===== config.mk =====
export PLATFORM = asap7
export DESIGN_NAME = instr_fetch_queue
export DESIGN_NICKNAME = d
export VERILOG_FILES = /design/src/rtl/instr_fetch_queue_pkg.sv /design/src/rtl/fetch_fifo2.sv /design/src/rtl/instr_fetch_queue.sv
export SDC_FILE = /design/constraint.sdc
export NUM_CORES = 1
export LEC_CHECK = 0
export ABC_CLOCK_PERIOD_IN_PS = 240
export BUFFER_PORTS_ARGS = -buffer_cell BUFx2_ASAP7_75t_R
export CAP_MARGIN = 15
export CELL_PAD_IN_SITES_DETAIL_PLACEMENT = 0
export CELL_PAD_IN_SITES_GLOBAL_PLACEMENT = 1
export CORE_ASPECT_RATIO = 1.4
export CORE_MARGIN = 0.5
export CORE_UTILIZATION = 45
export CORNER = BC
export DETAILED_ROUTE_END_ITERATION = 12
export GPL_ROUTABILITY_DRIVEN = 0
export HOLD_SLACK_MARGIN = 6.0
export PLACE_DENSITY_LB_ADDON = 0.1
export REMOVE_ABC_BUFFERS = 1
export SLEW_MARGIN = 10
export SYNTH_ARGS = -nofsm -noshare
export SYNTH_HDL_FRONTEND = slang
export SYNTH_SLANG_ARGS = --single-unit

===== constraint.sdc =====
# times in ps, capacitances in fF
create_clock -name clk -period 240 [get_ports clk]
set_input_delay 36 -clock clk [delete_from_list [all_inputs] [get_ports clk]]
set_output_delay 36 -clock clk [all_outputs]
set_load 3 [all_outputs]

===== src/rtl/instr_fetch_queue_pkg.sv =====
// rtl/instr_fetch_queue_pkg.sv - shared fetch state encoding, NOP and opcode constants
package instr_fetch_queue_pkg;

    typedef enum logic [1:0] {
        ST_BOOT  = 2'd0,
        ST_RUN   = 2'd1,
        ST_FLUSH = 2'd2
    } fetch_state_e;

    typedef struct packed {
        logic [31:0] pc;
        logic [31:0] instr;
    } fetch_entry_t;

    localparam logic [31:0] NOP_INSTR = 32'h0000_0013;

    localparam logic [6:0] OPC_LUI    = 7'b0110111;
    localparam logic [6:0] OPC_AUIPC  = 7'b0010111;
    localparam logic [6:0] OPC_JAL    = 7'b1101111;
    localparam logic [6:0] OPC_JALR   = 7'b1100111;
    localparam logic [6:0] OPC_BRANCH = 7'b1100011;
    localparam logic [6:0] OPC_LOAD   = 7'b0000011;
    localparam logic [6:0] OPC_STORE  = 7'b0100011;
    localparam logic [6:0] OPC_OP_IMM = 7'b0010011;
    localparam logic [6:0] OPC_OP     = 7'b0110011;

    // Masking keeps every bit of the operand live, so no unused-bit warnings upstream.
    function automatic logic [31:0] align_pc(input logic [31:0] pc);
        return pc & 32'hFFFF_FFFC;
    endfunction

endpackage


===== src/rtl/fetch_fifo2.sv =====
// rtl/fetch_fifo2.sv - two-entry in-order FIFO of {pc, instr} pairs with flush
module fetch_fifo2
    import instr_fetch_queue_pkg::*;
#(
    parameter logic [31:0] RESET_PC = 32'h0000_0000
) (
    input  logic         clk,
    input  logic         rst,
    input  logic         flush_i,
    input  logic         push_i,
    input  fetch_entry_t push_entry_i,
    input  logic         pop_i,
    output logic         full_o,
    output logic         empty_o,
    output logic [1:0]   count_o,
    output fetch_entry_t head_o
);

    fetch_entry_t entry_q [2];
    fetch_entry_t entry_d [2];
    logic [1:0]   count_q, count_d;
    logic         wr_ptr_q, wr_ptr_d;
    logic         rd_ptr_q, rd_ptr_d;
    logic         push_ok, pop_ok;

    assign full_o  = (count_q == 2'd2);
    assign empty_o = (count_q == 2'd0);
    assign count_o = count_q;
    assign head_o  = entry_q[rd_ptr_q];

    assign push_ok = push_i && (!full_o || pop_i);
    assign pop_ok  = pop_i && !empty_o;

    always_comb begin
        entry_d  = entry_q;
        count_d  = count_q;
        wr_ptr_d = wr_ptr_q;
        rd_ptr_d = rd_ptr_q;
        if (flush_i) begin
            count_d  = 2'd0;
            wr_ptr_d = 1'b0;
            rd_ptr_d = 1'b0;
        end else begin
            if (push_ok) begin
                entry_d[wr_ptr_q] = push_entry_i;
                wr_ptr_d          = ~wr_ptr_q;
            end
            if (pop_ok) begin
                rd_ptr_d = ~rd_ptr_q;
            end
            count_d = count_q + {1'b0, push_ok} - {1'b0, pop_ok};
        end
    end

    // Entries reset to a NOP at RESET_PC so the head reads cleanly while empty.
    always_ff @(posedge clk) begin
        if (rst) begin
            entry_q[0] <= '{pc: RESET_PC, instr: NOP_INSTR};
            entry_q[1] <= '{pc: RESET_PC, instr: NOP_INSTR};
            count_q    <= 2'd0;
            wr_ptr_q   <= 1'b0;
            rd_ptr_q   <= 1'b0;
        end else begin
            entry_q  <= entry_d;
            count_q  <= count_d;
            wr_ptr_q <= wr_ptr_d;
            rd_ptr_q <= rd_ptr_d;
        end
    end

endmodule


===== src/rtl/instr_fetch_queue.sv =====
// rtl/instr_fetch_queue.sv - instruction fetch sequencer feeding a two-entry decode queue
module instr_fetch_queue
    import instr_fetch_queue_pkg::*;
#(
    parameter logic [31:0] RESET_PC = 32'h0000_0000
) (
    input  logic        clk,
    input  logic        rst,
    output logic        imem_req,
    output logic [31:0] imem_addr,
    input  logic        imem_rvalid,
    input  logic [31:0] imem_rdata,
    input  logic        redirect_valid,
    input  logic [31:0] redirect_pc,
    output logic        code_valid,
    input  logic        code_ready,
    output logic [31:0] code,
    output logic [31:0] code_pc
);

    fetch_state_e state_q, state_d;
    logic [31:0]  pc_q, pc_d;
    logic         inflight_q, inflight_d;
    logic [31:0]  inflight_pc_q, inflight_pc_d;

    logic         req;
    logic         flush;
    logic         pop;
    logic         push;
    logic [2:0]   used;
    logic         credit_ok;

    logic         fifo_full, fifo_empty;
    logic [1:0]   fifo_count;
    fetch_entry_t fifo_head;
    fetch_entry_t push_entry;

    assign code_valid = !fifo_empty;
    assign code       = fifo_head.instr;
    assign code_pc    = fifo_head.pc;
    assign pop        = code_valid && code_ready;

    // Counting this cycle's pop lets a steady stream issue one fetch per cycle.
    assign used      = {1'b0, fifo_count} + {2'b00, inflight_q} - {2'b00, pop};
    assign credit_ok = (used < 3'd2);

    // A response arriving alongside a redirect belongs to the old path.
    assign push       = inflight_q && imem_rvalid && !redirect_valid && (!fifo_full || pop);
    assign push_entry = '{pc: inflight_pc_q, instr: imem_rdata};

    assign imem_req  = req;
    assign imem_addr = pc_q;

    always_comb begin
        state_d = state_q;
        pc_d    = pc_q;
        req     = 1'b0;
        flush   = 1'b0;
        if (redirect_valid) begin
            pc_d    = align_pc(redirect_pc);
            flush   = 1'b1;
            state_d = ST_FLUSH;
        end else begin
            case (state_q)
                ST_BOOT:  state_d = ST_RUN;
                ST_RUN: begin
                    if (credit_ok) begin
                        req  = 1'b1;
                        pc_d = pc_q + 32'd4;
                    end
                end
                ST_FLUSH: state_d = ST_RUN;
                default:  state_d = ST_BOOT;
            endcase
        end
    end

    always_comb begin
        inflight_d    = req;
        inflight_pc_d = req ? pc_q : inflight_pc_q;
    end

    always_ff @(posedge clk) begin
        if (rst) begin
            state_q       <= ST_BOOT;
            pc_q          <= align_pc(RESET_PC);
            inflight_q    <= 1'b0;
            inflight_pc_q <= RESET_PC;
        end else begin
            state_q       <= state_d;
            pc_q          <= pc_d;
            inflight_q    <= inflight_d;
            inflight_pc_q <= inflight_pc_d;
        end
    end

    fetch_fifo2 #(
        .RESET_PC (RESET_PC)
    ) u_fifo (
        .clk          (clk),
        .rst          (rst),
        .flush_i      (flush),
        .push_i       (push),
        .push_entry_i (push_entry),
        .pop_i        (pop),
        .full_o       (fifo_full),
        .empty_o      (fifo_empty),
        .count_o      (fifo_count),
        .head_o       (fifo_head)
    );

endmodule


==> out/results.txt, run 1 <==
Outcome -> complete, but fails checks
Failing checks -> setup timing
Count of nets after finishing -> 1372
Share of layout cells above drive strength 1 -> 50.11%
RSZ-0062 raised after global routing -> true
Syn. warnings -> 1
Adder and majority cell fraction of the synthesized area -> 0%
Count of max-cap constraint violations -> 0
Destination of the worst hold path -> imem_addr[17]
Detail-routed net length per standard cell -> 1.903 um
Via count -> 9847
Placed wire-length estimate -> 1.804 mm
Hold_ws -> 8.762 ps
Die Height -> 21.11 um
Gr ovfl total -> 0
Largest net degree at the start of global routing -> 70
Worst Path Max Fanout -> 11
Post-synthesis instance area -> 130.0 um2
Highest cell delay on the worst timing path -> 54 ps
Period minus WS final -> 240.6 ps
Worst Path Required -> 204 ps
Post-synthesis share of cell area spent on and, or, nand and nor gates -> 21.81%
Dominant cell type by area after synthesis -> DFFHQNx1_ASAP7_75t_R
Via density per instance -> 6.731
Clock buffers created by TritonCTS -> 17
Leading post-synthesis cells by instance count -> NAND2x1_ASAP7_75t_R (228), DFFHQNx1_ASAP7_75t_R (191), OA211x2_ASAP7_75t_R (148)
Clock latency reported for the late side of the worst-skew pair -> 64 ps
Area fraction in compound gates after synthesis -> 24.75%
Longest Clk Path Bufs -> 2
Total routing usage reported by global routing -> 10.32%
Area of the die -> 324.4 um2
Share of flip-flops with an asynchronous set or reset -> 0%
# fillers -> 1641
Clock tree root driver cell -> BUFx4_ASAP7_75t_R
Arrival time worst endpoint -> 205 ps
H-tree depth reported by CTS -> 4
Dominant combinational cell family by area after synthesis -> compound AO/OA/AOI/OAI gates
Total clock sinks -> 191
Final hold violation count -> 0
Synthesis-stage register bit count -> 191
Reg2Reg Setup Slack -> 6 ps
Core Box Area -> 285.9 um2
Hold path depth -> 4
Power density normalized to cell area -> 16200 nW/um2
Utilization of the core after routing -> 57.95%
Worst path setup slack after routing -> -0.6443 ps
Number of cell instances on the worst register-to-register path -> 6
IR Drop Worst-Case VDD -> 7.881 mV
Final-report setup violation count -> 3
Die width -> 15.37 um
Worst Min Path Start -> redirect_pc[17]
Tightest Hold Check Type -> in -> reg
First-pass GRT wire length -> 4.318 mm
Most frequent cell after synthesis -> NAND2x1_ASAP7_75t_R
Type of the setup path with the least slack -> reg -> out
Share of the synthesized area in the top cell type -> 42.84%
Average cell area after synthesis -> 0.1277 um2
Area Overhead vs Synth -> 27.44%
Number of distinct library cell variants in the gate-level netlist after synthesis -> 31
Pins Over Slew Limit -> 0
Endpoint type of the worst setup path -> primary output
Launch point of the worst reg-to-reg path -> imem_addr[9]
Ratio of final minimum period to clock period -> 100.3%
Relative slew slack -> 71.27%
Routed WL -> 2.784 mm
Pre-Repair DR Iteration Count -> 4
Top post-synthesis cells by area -> DFFHQNx1_ASAP7_75t_R (43%), NAND2x1_ASAP7_75t_R (15%), OA211x2_ASAP7_75t_R (13%), OA21x2_ASAP7_75t_R (5.7%), BUFx2_ASAP7_75t_R (4.8%)
XOR/XNOR Fraction of Synth Area -> 1.110%
Top cell by count, worst path -> BUFx12f_ASAP7_75t_R
Num rows -> 74
Actual transition at the worst max-transition pin -> 91.94 ps
Fraction of the yosys area taken by sequential cells -> 42.84%
Slowest stage cell on the critical path -> DFFHQNx3_ASAP7_75t_R
Residual DRC count -> 0
Maximum clock skew at final layout -> 4.375 ps
Antenna diode count -> 0
Type of element launching the critical path -> flop
Number of nets still failing antenna checks after routing -> 0
Vias in the first global route -> 9094
TritonCTS clock tree -> built
Initial Utilization -> 45.47%
Drt first-iter violations -> 179
Ordered list of cells on the worst path -> BUFx12f, BUFx12f, NAND2x1, OA21x2, BUFx2
Leakage -> 119.3 nW
Clock slew seen by the registers of the worst setup and hold paths -> 14 ps
Max Clock Freq -> 4.156 GHz
Port bufs -> 160
End of the worst register-to-register path -> imem_addr[23]
Post-synth top flop -> DFFHQNx1_ASAP7_75t_R
Post-synthesis cell count -> 1018
Count of boundary I/O pins -> 167
## per-layer routing
metal  global-route usage (%)  up-vias  wire (um)
M5                      2.518        0         63
M6                          0        0          0
M2                      24.16     5325       1126
M1                          -     3986          -
M3                      21.26      437       1406
M7                          0        -          0
M4                      2.219       99        187
## cells by family after synthesis
logic type,after synthesis
AND/OR/NAND/NOR,316
AO/OA/AOI/OAI,282
buffers and inverters,219
flip-flops,191
XOR/XNOR,9
other,1
## layout by cell type (no fill, tap or decap), drive strengths merged, types with 2 or more instances in the layout
master,n
AND2,7
AND3,11
AND4,2
AO21,19
AO22,8
AO221,2
AO222,3
AO31,3
AO32,14
AOI21,4
BUF,379
DFFHQN,191
INV,134
NAND2,228
NOR2,11
NOR3,2
OA21,72
OA211,148
OAI21,6
OR2,13
OR3,17
OR4,16
OR5,7
TIELO,4
XNOR2,9
## worst max path at each step
stage	start	end	slack (ps)	cells after the start
after floorplan	u_fifo.count_o[1]	u_fifo.entry_q[0]	-216	5
after global placement	imem_addr[9]	imem_addr[23]	14	5
after detailed placement	imem_addr[9]	imem_addr[23]	14	5
after CTS	u_fifo.rd_ptr_q	code_pc[17]	-2	5
after global routing	u_fifo.rd_ptr_q	code[5]	-9	5
final	u_fifo.rd_ptr_q	code[20]	-0.6	5
## stage by stage
step	setup TNS [ps]	total power [mW]	instances	setup WS [ps]	cell area (um2)
floorplan	-41676	1.419	933	-215.6	123.6
global placement	0	1.492	1288	13.94	144.4
detailed placement	0	1.492	1288	13.64	144.4
CTS	-18.09	2.695	1458	-2.169	162.2
global route	-314.4	2.743	1463	-9.090	165.7
finish	-0.9691	2.684	1463	-0.6443	165.7
## final cells by class
class / count / area, um2 / area share [%]
timing repair buffer: 351 / 30.24 / 18.25
multi-input combinational: 607 / 63.07 / 38.07
tie: 4 / 0.1750 / 0.1056
clock inverter: 3 / 0.2624 / 0.1584
clock buffer: 28 / 6.153 / 3.713
sequential: 191 / 55.72 / 33.63
tap: 148 / 4.316 / 2.605
inverter: 131 / 5.745 / 3.467
## worst max-delay path, delay by kind of cell, from the launching register on
family / cells / cell delay, ps
AOI/OAI and AO/OA: 1 / 17
buffers and inverters: 3 / 52
DFF: 1 / 54
and+or+nand+nor: 1 / 12
## flip-flops by register name (all words and copies together) (netlist names)
| name | flops |
|---|---|
| u_fifo.entry_q | 124 |
| imem_addr | 30 |
| inflight_pc_q | 30 |
| state_q | 2 |
| u_fifo.count_o | 2 |
| inflight_q | 1 |
| u_fifo.rd_ptr_q | 1 |
| u_fifo.wr_ptr_q | 1 |
## power breakdown
| group | internal (mW) | switching (mW) |
|---|---|---|
| Combinational | 0.132 | 0.120 |
| Clock | 0.731 | 0.449 |
| Sequential | 1.23 | 0.0200 |
## what timing repair did
| item | CTS | global route |
|---|---|---|
| pin swaps | 1 | 11 |
| hold buffers | 129 | 3 |
| endpoints found under the hold margin | 95 | 3 |
| gates cloned | 4 | 3 |
| resized for setup | 21 | 88 |
| setup buffers | 6 | 0 |
| setup endpoints to repair | 62 | 63 |
No activity file was read; power rests on OpenSTA's default activity.
==> inputs of run 2 (changes only) <==
--- a/config.mk
+++ b/config.mk
@@ -5,14 +5,14 @@
 export SDC_FILE = /design/constraint.sdc
 export NUM_CORES = 1
 export LEC_CHECK = 0
-export ABC_CLOCK_PERIOD_IN_PS = 240
+export ABC_CLOCK_PERIOD_IN_PS = 280
 export BUFFER_PORTS_ARGS = -buffer_cell BUFx2_ASAP7_75t_R
 export CAP_MARGIN = 15
 export CELL_PAD_IN_SITES_DETAIL_PLACEMENT = 0
 export CELL_PAD_IN_SITES_GLOBAL_PLACEMENT = 1
 export CORE_ASPECT_RATIO = 1.4
 export CORE_MARGIN = 0.5
-export CORE_UTILIZATION = 45
+export CORE_UTILIZATION = 48
 export CORNER = BC
 export DETAILED_ROUTE_END_ITERATION = 12
 export GPL_ROUTABILITY_DRIVEN = 0
==> constraint.sdc (replaced) <==
# times in ps, capacitances in fF
create_clock -name clk -period 280 [get_ports clk]
set_input_delay 42 -clock clk [delete_from_list [all_inputs] [get_ports clk]]
set_output_delay 42 -clock clk [all_outputs]
set_load 3 [all_outputs]
==> run 2 against run 1 <==
Net effect: the flow now finishes without violations; sequential share of layout area grew 2.1 points; combinational power shrank 26%; clock power shrank 15%; non-clock buffer count shrank 71; cell area shrank 5.8%; worst setup slack gained 9.3 ps; wire length shrank 7.7%; register-to-register slack gained 37 ps; clock skew grew 0.75 ps; critical endpoint is now code[17]; highest routed layer unchanged.
==> out/results.txt, run 2 (same netlist as run 1, synthesis figures left out) <==
Outcome -> completed (was complete, but fails checks)
Area after detailed placement -> 142.9 um2 (was 144.4 um2)
Via density per instance -> 6.758 (was 6.731)
Power spent charging and discharging nets -> 0.4979 mW (was 0.5883 mW)
Share of total power in sequential cells -> 47.6% (was 46.6%)
Worst setup slack after placement -> 42.46 ps (was 13.64 ps)
Die Height -> 20.47 um (was 21.11 um)
Period minus WS final -> 271.4 ps
Total clock sinks -> 191 (unchanged)
Ordered list of cells on the worst path -> BUFx3, NAND2x1, OA21x2, BUFx2 (was BUFx12f, BUFx12f, NAND2x1, OA21x2, BUFx2)
Antenna diode count -> 0 (unchanged)
Leading cell type in the layout, fill and taps excluded -> BUFx2_ASAP7_75t_R (unchanged)
Type of element launching the critical path -> flop (unchanged)
Highest-count cells in the layout ignoring fill and taps -> BUFx2_ASAP7_75t_R (251), NAND2x1_ASAP7_75t_R (228), DFFHQNx1_ASAP7_75t_R (188) (was BUFx2_ASAP7_75t_R (251), NAND2x1_ASAP7_75t_R (213), DFFHQNx1_ASAP7_75t_R (190))
Hold_ws -> 10.70 ps (was 8.762 ps)
Worst Path Required -> 238 ps (was 204 ps)
Number of flip-flops under the largest register name -> 124 (unchanged)
Max Clock Freq -> 3.685 GHz
Gr ovfl total -> 0 (unchanged)
Actual transition at the worst max-transition pin -> 76.52 ps (was 91.94 ps)
Area Overhead vs Synth -> 20.03% (was 27.44%)
Detail-routed net length per standard cell -> 1.854 um (was 1.903 um)
Footprint of the flip-flops and latches -> 55.75 um2 (was 55.72 um2)
Total design power -> 2.264 mW (was 2.684 mW)
Initial Utilization -> 49.06% (was 45.47%)
Final-report setup violation count -> 0 (was 3)
Combined area of the multi-input logic cells -> 62.20 um2 (was 63.07 um2)
H-tree depth reported by CTS -> 4 (unchanged)
Leakage -> 106.0 nW (was 119.3 nW)
Logic depth of the worst setup path including buffers -> 4 (was 5)
Count of nets after finishing -> 1301 (was 1372)
Utilization of the core after routing -> 58.89% (was 57.95%)
Clock buffers created by TritonCTS -> 17 (unchanged)
Pins Over Slew Limit -> 0 (unchanged)
Routed WL -> 2.571 mm (was 2.784 mm)
Placed wire-length estimate -> 1.741 mm (was 1.804 mm)
Number of cell instances on the worst register-to-register path -> 6 (unchanged)
Area of the die -> 305.2 um2 (was 324.4 um2)
Count of max-cap constraint violations -> 0 (unchanged)
Die width -> 14.91 um (was 15.37 um)
IR Drop Worst-Case VDD -> 5.088 mV (was 7.881 mV)
Longest Clk Path Bufs -> 2 (unchanged)
Maximum clock skew at final layout -> 5.129 ps (was 4.375 ps)
Clock slew seen by the registers of the worst setup and hold paths -> 17 ps (was 14 ps)
# fillers -> 1523 (was 1641)
Residual DRC count -> 0 (unchanged)
Clock power share -> 44.2% (was 44.0%)
Via count -> 9374 (was 9847)
Highest cell delay on the worst timing path -> 75 ps (was 54 ps)
Reg2Reg Setup Slack -> 43 ps (was 6 ps)
Clock latency reported for the late side of the worst-skew pair -> 65 ps (was 64 ps)
Arrival time worst endpoint -> 229 ps (was 205 ps)
Relative slew slack -> 76.09% (was 71.27%)
Clock tree root driver cell -> BUFx4_ASAP7_75t_R (unchanged)
First-pass GRT wire length -> 4.088 mm (was 4.318 mm)
Count of boundary I/O pins -> 167 (unchanged)
Final standard cell area without fillers -> 156.1 um2 (was 165.7 um2)
Buffers and inverters on the worst path -> 2 (was 3)
RSZ-0062 raised after global routing -> false (was true)
Worst Path Max Fanout -> 16 (was 11)
Slowest stage cell on the critical path -> DFFHQNx3_ASAP7_75t_R (unchanged)
Kind of cell adding the most delay to the critical path -> flip-flops (unchanged)
Switching power as a share of total power -> 21.99% (was 21.92%)
Tightest Hold Check Type -> in -> reg (unchanged)
Hold path depth -> 3 (was 4)
Largest net degree at the start of global routing -> 80 (was 70)
Num rows -> 71 (was 74)
Share of layout cells above drive strength 1 -> 46.27% (was 50.11%)
Pre-Repair DR Iteration Count -> 6 (was 4)
Vias in the first global route -> 8498 (was 9094)
Drt first-iter violations -> 221 (was 179)
Worst path setup slack after routing -> 8.619 ps (was -0.6443 ps)
Number of nets still failing antenna checks after routing -> 0 (unchanged)
TritonCTS clock tree -> built (unchanged)
Endpoint type of the worst setup path -> primary output (unchanged)
Power density normalized to cell area -> 14510 nW/um2 (was 16200 nW/um2)
Type of the setup path with the least slack -> reg -> out (unchanged)
Internal Pwr Total -> 1.766 mW (was 2.095 mW)
Register with the most flip-flops -> u_fifo.entry_q (unchanged)
Combinational Power Share -> 8.2% (was 9.4%)
Ratio of final minimum period to clock period -> 96.92%
Final hold violation count -> 0 (unchanged)
Total routing usage reported by global routing -> 10.35% (was 10.32%)
Port bufs -> 160 (unchanged)
Core Box Area -> 265.0 um2 (was 285.9 um2)
==> run 2: changes by cell type in the layout (fill, tap and decap cells not counted), sizes merged <==
cell	before	now
BUF	379	309
==> run 2: power groups by stage <==
| stage | clock network (mW) | registers, mW | logic (mW) |
|---|---|---|---|
| 2_1_floorplan | 0 | 1.11 | 0.106 |
| 3_3_place_gp | 0 | 1.11 | 0.159 |
| 3_5_place_dp | 0 | 1.11 | 0.159 |
| 4_1_cts | 1.01 | 1.08 | 0.186 |
| 5_1_grt | 1.04 | 1.08 | 0.195 |
| 6_report | 1.00 | 1.08 | 0.186 |
==> run 2: worst paths after layout <==
| path | start | to |
|---|---|---|
| max | u_fifo.rd_ptr_q | code[17] |
| min reg2reg | state_q[0] | state_q[0] |
| max reg2reg | imem_addr[7] | imem_addr[14] |
| min | imem_rdata[11] | u_fifo.entry_q[11] |
==> run 2: final cells by class <==
type / instances / area share (%)
multi-input cells: 607 / 39.86
flip-flops and latches: 191 / 35.73
repair buffers: 280 / 13.89
clock buffers: 29 / 3.915
inverters: 131 / 3.681
well taps: 142 / 2.653
clock inverters: 3 / 0.1588
tie cells: 4 / 0.1121
==> run 2: what timing repair did <==
action,CTS,global route
setup endpoints to repair,29,1
hold buffers,88,1
setup buffers,1,0
endpoints found under the hold margin,95,1
resized for setup,2,2
==> run 2: through the flow <==
stage,TNS (ps),cells
CTS,0,1386
detailed placement,0,1265
floorplan,-32302,933
finish,0,1387
global placement,0,1265
global route,0,1387
==> run 2: worst min-delay path, cell delays in order <==
cell and delay [ps]:
BUFx2_ASAP7_75t_R 10, BUFx2_ASAP7_75t_R 13, OA211x2_ASAP7_75t_R 21
==> run 2: per-layer routing <==
metal | vias up | wire [um] | track usage [%]
M3 | 469 | 1288 | 21.17
M1 | 3845 | - | -
M7 | - | 0 | 0
M4 | 101 | 185 | 2.837
M5 | 0 | 69 | 2.685
M2 | 4959 | 1028 | 23.71
M6 | 0 | 0 | 0
==> inputs of run 3 (changes only) <==
--- a/config.mk
+++ b/config.mk
@@ -5,6 +5,7 @@
 export SDC_FILE = /design/constraint.sdc
 export NUM_CORES = 1
 export LEC_CHECK = 0
+export ABC_AREA = 1
 export ABC_CLOCK_PERIOD_IN_PS = 280
 export BUFFER_PORTS_ARGS = -buffer_cell BUFx2_ASAP7_75t_R
 export CAP_MARGIN = 15
@@ -12,7 +13,7 @@
 export CELL_PAD_IN_SITES_GLOBAL_PLACEMENT = 1
 export CORE_ASPECT_RATIO = 1.4
 export CORE_MARGIN = 0.5
-export CORE_UTILIZATION = 48
+export CORE_UTILIZATION = 49
 export CORNER = BC
 export DETAILED_ROUTE_END_ITERATION = 12
 export GPL_ROUTABILITY_DRIVEN = 0
==> run 3 against run 2 <==
Net effect: hold slack got worse by 1.6 ps; sequential cell count stayed put; sequential power hardly changed; cell count is 0.22% higher; power decreased by 1.1%; first-iteration DRC count down 42%; die area rose by 3.0%; via count grew 1.1%; register-to-register slack better by 4 ps; worst setup slack gained 6.4 ps; largest cell class unchanged.
==> out/results.txt, run 3 <==
Worst Path Required -> 238 ps (about the same)
Power density normalized to cell area -> 14030 nW/um2 (was 14510 nW/um2)
Dominant combinational cell family by area after synthesis -> compound AO/OA/AOI/OAI gates (unchanged)
Synthesis-stage register bit count -> 191 (unchanged)
Pre-Repair DR Iteration Count -> 3 (was 6)
Total clock sinks -> 191 (unchanged)
Post-synthesis share of cell area spent on and, or, nand and nor gates -> 17.27% (was 21.81%)
End of the worst register-to-register path -> inflight_pc_q[29] (was imem_addr[14])
Number of distinct library cell variants in the gate-level netlist after synthesis -> 28 (was 31)
XOR/XNOR Fraction of Synth Area -> 0.9471% (was 1.110%)
Die Height -> 20.79 um (was 20.47 um)
Post-synthesis cell count -> 1044 (was 1018)
Clock slew seen by the registers of the worst setup and hold paths -> 13 ps (was 17 ps)
Top post-synthesis cells by area -> DFFHQNx1_ASAP7_75t_R (41%), AOI21x1_ASAP7_75t_R (14%), NAND2x1_ASAP7_75t_R (6.8%), OA211x2_ASAP7_75t_R (4.9%), AND2x2_ASAP7_75t_R (4.9%) (was DFFHQNx1_ASAP7_75t_R (43%), NAND2x1_ASAP7_75t_R (15%), OA211x2_ASAP7_75t_R (13%), OA21x2_ASAP7_75t_R (5.7%), BUFx2_ASAP7_75t_R (4.8%))
Tightest Hold Check Type -> in -> reg (unchanged)
Number of flip-flops under the largest register name -> 124 (unchanged)
Num rows -> 73 (was 71)
Highest-count cells in the layout ignoring fill and taps -> BUFx2_ASAP7_75t_R (237), DFFHQNx1_ASAP7_75t_R (191), AOI21x1_ASAP7_75t_R (164) (was BUFx2_ASAP7_75t_R (251), NAND2x1_ASAP7_75t_R (228), DFFHQNx1_ASAP7_75t_R (188))
Count of max-cap constraint violations -> 0 (unchanged)
Hold path depth -> 4 (was 3)
Register with the most flip-flops -> u_fifo.entry_q (unchanged)
Total routing usage reported by global routing -> 10.87% (was 10.35%)
Ordered list of cells on the worst path -> AOI21x1, NOR2x1, OAI21x1, NOR2x2, BUFx2 (was BUFx3, NAND2x1, OA21x2, BUFx2)
Post-cts repair resize count -> 0 (was 2)
Period minus WS final -> 265.0 ps (was 271.4 ps)
H-tree depth reported by CTS -> 4 (unchanged)
Detail-routed net length per standard cell -> 1.994 um (was 1.854 um)
Destination of the worst hold path -> imem_addr[16] (was u_fifo.entry_q[11])
Worst path setup slack after routing -> 15.02 ps (was 8.619 ps)
Launch point of the worst reg-to-reg path -> u_fifo.count_o[0] (was imem_addr[7])
Worst Path Max Fanout -> 6 (was 16)
RSZ-0062 raised after global routing -> false (unchanged)
Slowest stage cell on the critical path -> DFFHQNx1_ASAP7_75t_R (was DFFHQNx3_ASAP7_75t_R)
Most frequent cell after synthesis -> DFFHQNx1_ASAP7_75t_R (was NAND2x1_ASAP7_75t_R)
Port bufs -> 160 (unchanged)
Type of the setup path with the least slack -> reg -> out (unchanged)
Leading cell type in the layout, fill and taps excluded -> BUFx2_ASAP7_75t_R (unchanged)
Clock tree root driver cell -> BUFx4_ASAP7_75t_R (unchanged)
Average cell area after synthesis -> 0.1312 um2 (was 0.1277 um2)
Vias in the first global route -> 8822 (was 8498)
Via density per instance -> 6.820 (was 6.758)
IR Drop Worst-Case VDD -> 6.188 mV (was 5.088 mV)
Die width -> 15.13 um (was 14.91 um)
Arrival time worst endpoint -> 223 ps (was 229 ps)
Final setup TNS -> 0 ps (unchanged)
Area fraction in compound gates after synthesis -> 32.64% (was 24.75%)
Drt first-iter violations -> 128 (was 221)
Maximum clock skew at final layout -> 4.662 ps (was 5.129 ps)
Longest Clk Path Bufs -> 2 (unchanged)
Residual DRC count -> 0 (unchanged)
Share of flip-flops with an asynchronous set or reset -> 0% (unchanged)
Fraction of the yosys area taken by sequential cells -> 40.65% (was 42.84%)
Leading post-synthesis cells by instance count -> DFFHQNx1_ASAP7_75t_R (191), AOI21x1_ASAP7_75t_R (164), NAND2x1_ASAP7_75t_R (107) (was NAND2x1_ASAP7_75t_R (228), DFFHQNx1_ASAP7_75t_R (191), OA211x2_ASAP7_75t_R (148))
Highest cell delay on the worst timing path -> 58 ps (was 75 ps)
Endpoint type of the worst setup path -> primary output (unchanged)
Pins Over Slew Limit -> 0 (unchanged)
Via count -> 9480 (was 9374)
Worst setup slack after placement -> 49.17 ps (was 42.46 ps)
Placed wire-length estimate -> 1.891 mm (was 1.741 mm)
First-pass GRT wire length -> 4.378 mm (was 4.088 mm)
TritonCTS clock tree -> built (unchanged)
Antenna diode count -> 0 (unchanged)
Post-synthesis instance area -> 137.0 um2 (was 130.0 um2)
Outcome -> completed (unchanged)
Leakage -> 101.0 nW (was 106.0 nW)
Core Box Area -> 276.7 um2 (was 265.0 um2)
Share of the synthesized area in the top cell type -> 40.65% (was 42.84%)
Type of element launching the critical path -> flop (unchanged)
Reg2Reg Setup Slack -> 47 ps (was 43 ps)
Final hold violation count -> 0 (unchanged)
Number of cell instances on the worst register-to-register path -> 8 (was 6)
Worst Min Path Start -> redirect_pc[16] (was imem_rdata[11])
Post-synth top flop -> DFFHQNx1_ASAP7_75t_R (unchanged)
Largest net degree at the start of global routing -> 94 (was 80)
Relative slew slack -> 47.37% (was 76.09%)
Clock buffers created by TritonCTS -> 17 (unchanged)
Count of boundary I/O pins -> 167 (unchanged)
# fillers -> 1534 (was 1523)
Clock latency reported for the late side of the worst-skew pair -> 64 ps (was 65 ps)
Count of nets after finishing -> 1300 (was 1301)
Adder and majority cell fraction of the synthesized area -> 0% (unchanged)
Gr ovfl total -> 0 (unchanged)
Syn. warnings -> 1 (unchanged)
Final-report setup violation count -> 0 (unchanged)
Number of nets still failing antenna checks after routing -> 0 (unchanged)
Dominant cell type by area after synthesis -> DFFHQNx1_ASAP7_75t_R (unchanged)
Actual transition at the worst max-transition pin -> 168.4 ps (was 76.52 ps)
Routed WL -> 2.772 mm (was 2.571 mm)
Ratio of final minimum period to clock period -> 94.64% (was 96.92%)
Initial Utilization -> 49.51% (was 49.06%)
Max Clock Freq -> 3.774 GHz (was 3.685 GHz)
Area Overhead vs Synth -> 16.47% (was 20.03%)
Area of the die -> 314.5 um2 (was 305.2 um2)
Share of layout cells above drive strength 1 -> 39.87% (was 46.27%)
-- run 3: logic make-up after synthesis --
family                 after synthesis
other                                1
AND/OR/NAND/NOR                    258
XOR/XNOR                             8
AO/OA/AOI/OAI                      406
buffers and inverters              180
flip-flops                         191
-- run 3: final cells by class --
type                       count  area, um2  share of cell area [%]
clock buffer                  26      5.438                   3.408
clock inverter                 6     0.4374                  0.2741
inverter                      90      4.053                   2.540
multi-input combinational    672      69.79                   43.74
sequential                   191      55.70                   34.90
tap                          146      4.257                   2.668
tie                            4     0.1750                  0.1096
timing repair buffer         255      19.73                   12.36
-- run 3: power breakdown --
| group | total, mW | switching, mW | leakage, nW | internal, mW |
|---|---|---|---|---|
| logic | 0.210 | 0.110 | 64.4 | 0.0993 |
| registers | 1.09 | 0.0338 | 31.1 | 1.06 |
| clock network | 0.939 | 0.383 | 5.50 | 0.555 |
| total | 2.24 | 0.528 | 101 | 1.71 |
-- run 3: what timing repair did --
action,CTS,global route
setup buffers,0,0
hold buffers,73,0
endpoints found under the hold margin,92,0
-- run 3: worst max-delay path by stage --
stage | slack [ps] | from | to | depth (start not counted)
2_1_floorplan | -197 | u_fifo.rd_ptr_q | code[10] | 2
3_3_place_gp | 48 | redirect_valid | u_fifo.entry_q[17] | 7
3_5_place_dp | 49 | redirect_valid | u_fifo.entry_q[56] | 7
4_1_cts | 11 | u_fifo.count_o[0] | imem_req | 5
5_1_grt | 3 | u_fifo.count_o[0] | imem_req | 5
6_report | 15 | u_fifo.count_o[0] | imem_req | 5
-- run 3: metrics by stage --
step / instances / util (%) / power (mW) / hold slack (ps) / area, um2
after floorplan: 957 / - / 1.238 / 33.04 / 129.6
after CTS: 1390 / 57.67 / 2.251 / 7.344 / 159.6
after global routing: 1390 / 57.67 / 2.287 / 6.008 / 159.6
final: 1390 / 57.67 / 2.239 / 9.120 / 159.6
after detailed placement: 1285 / 53.62 / 1.311 / 34.11 / 148.4
after global placement: 1285 / 53.62 / 1.311 / 33.84 / 148.4
-- run 3: critical path, delay by kind of cell, from the launching register on --
family	cells	cell delay [ps]
flip-flops	1	58
buffers and inverters	1	21
AO/OA/AOI/OAI	2	46
AND/OR/NAND/NOR	2	33
-- run 3: routing by layer --
| layer | vias up | GRT usage, % | wire length, um |
|---|---|---|---|
| M1 | 3836 | - | - |
| M2 | 5151 | 24.93 | 1112 |
| M3 | 400 | 23.08 | 1431 |
| M4 | 93 | 2.373 | 168 |
| M5 | 0 | 2.187 | 58 |
| M6 | 0 | 0 | 0 |
| M7 | - | 0 | 0 |
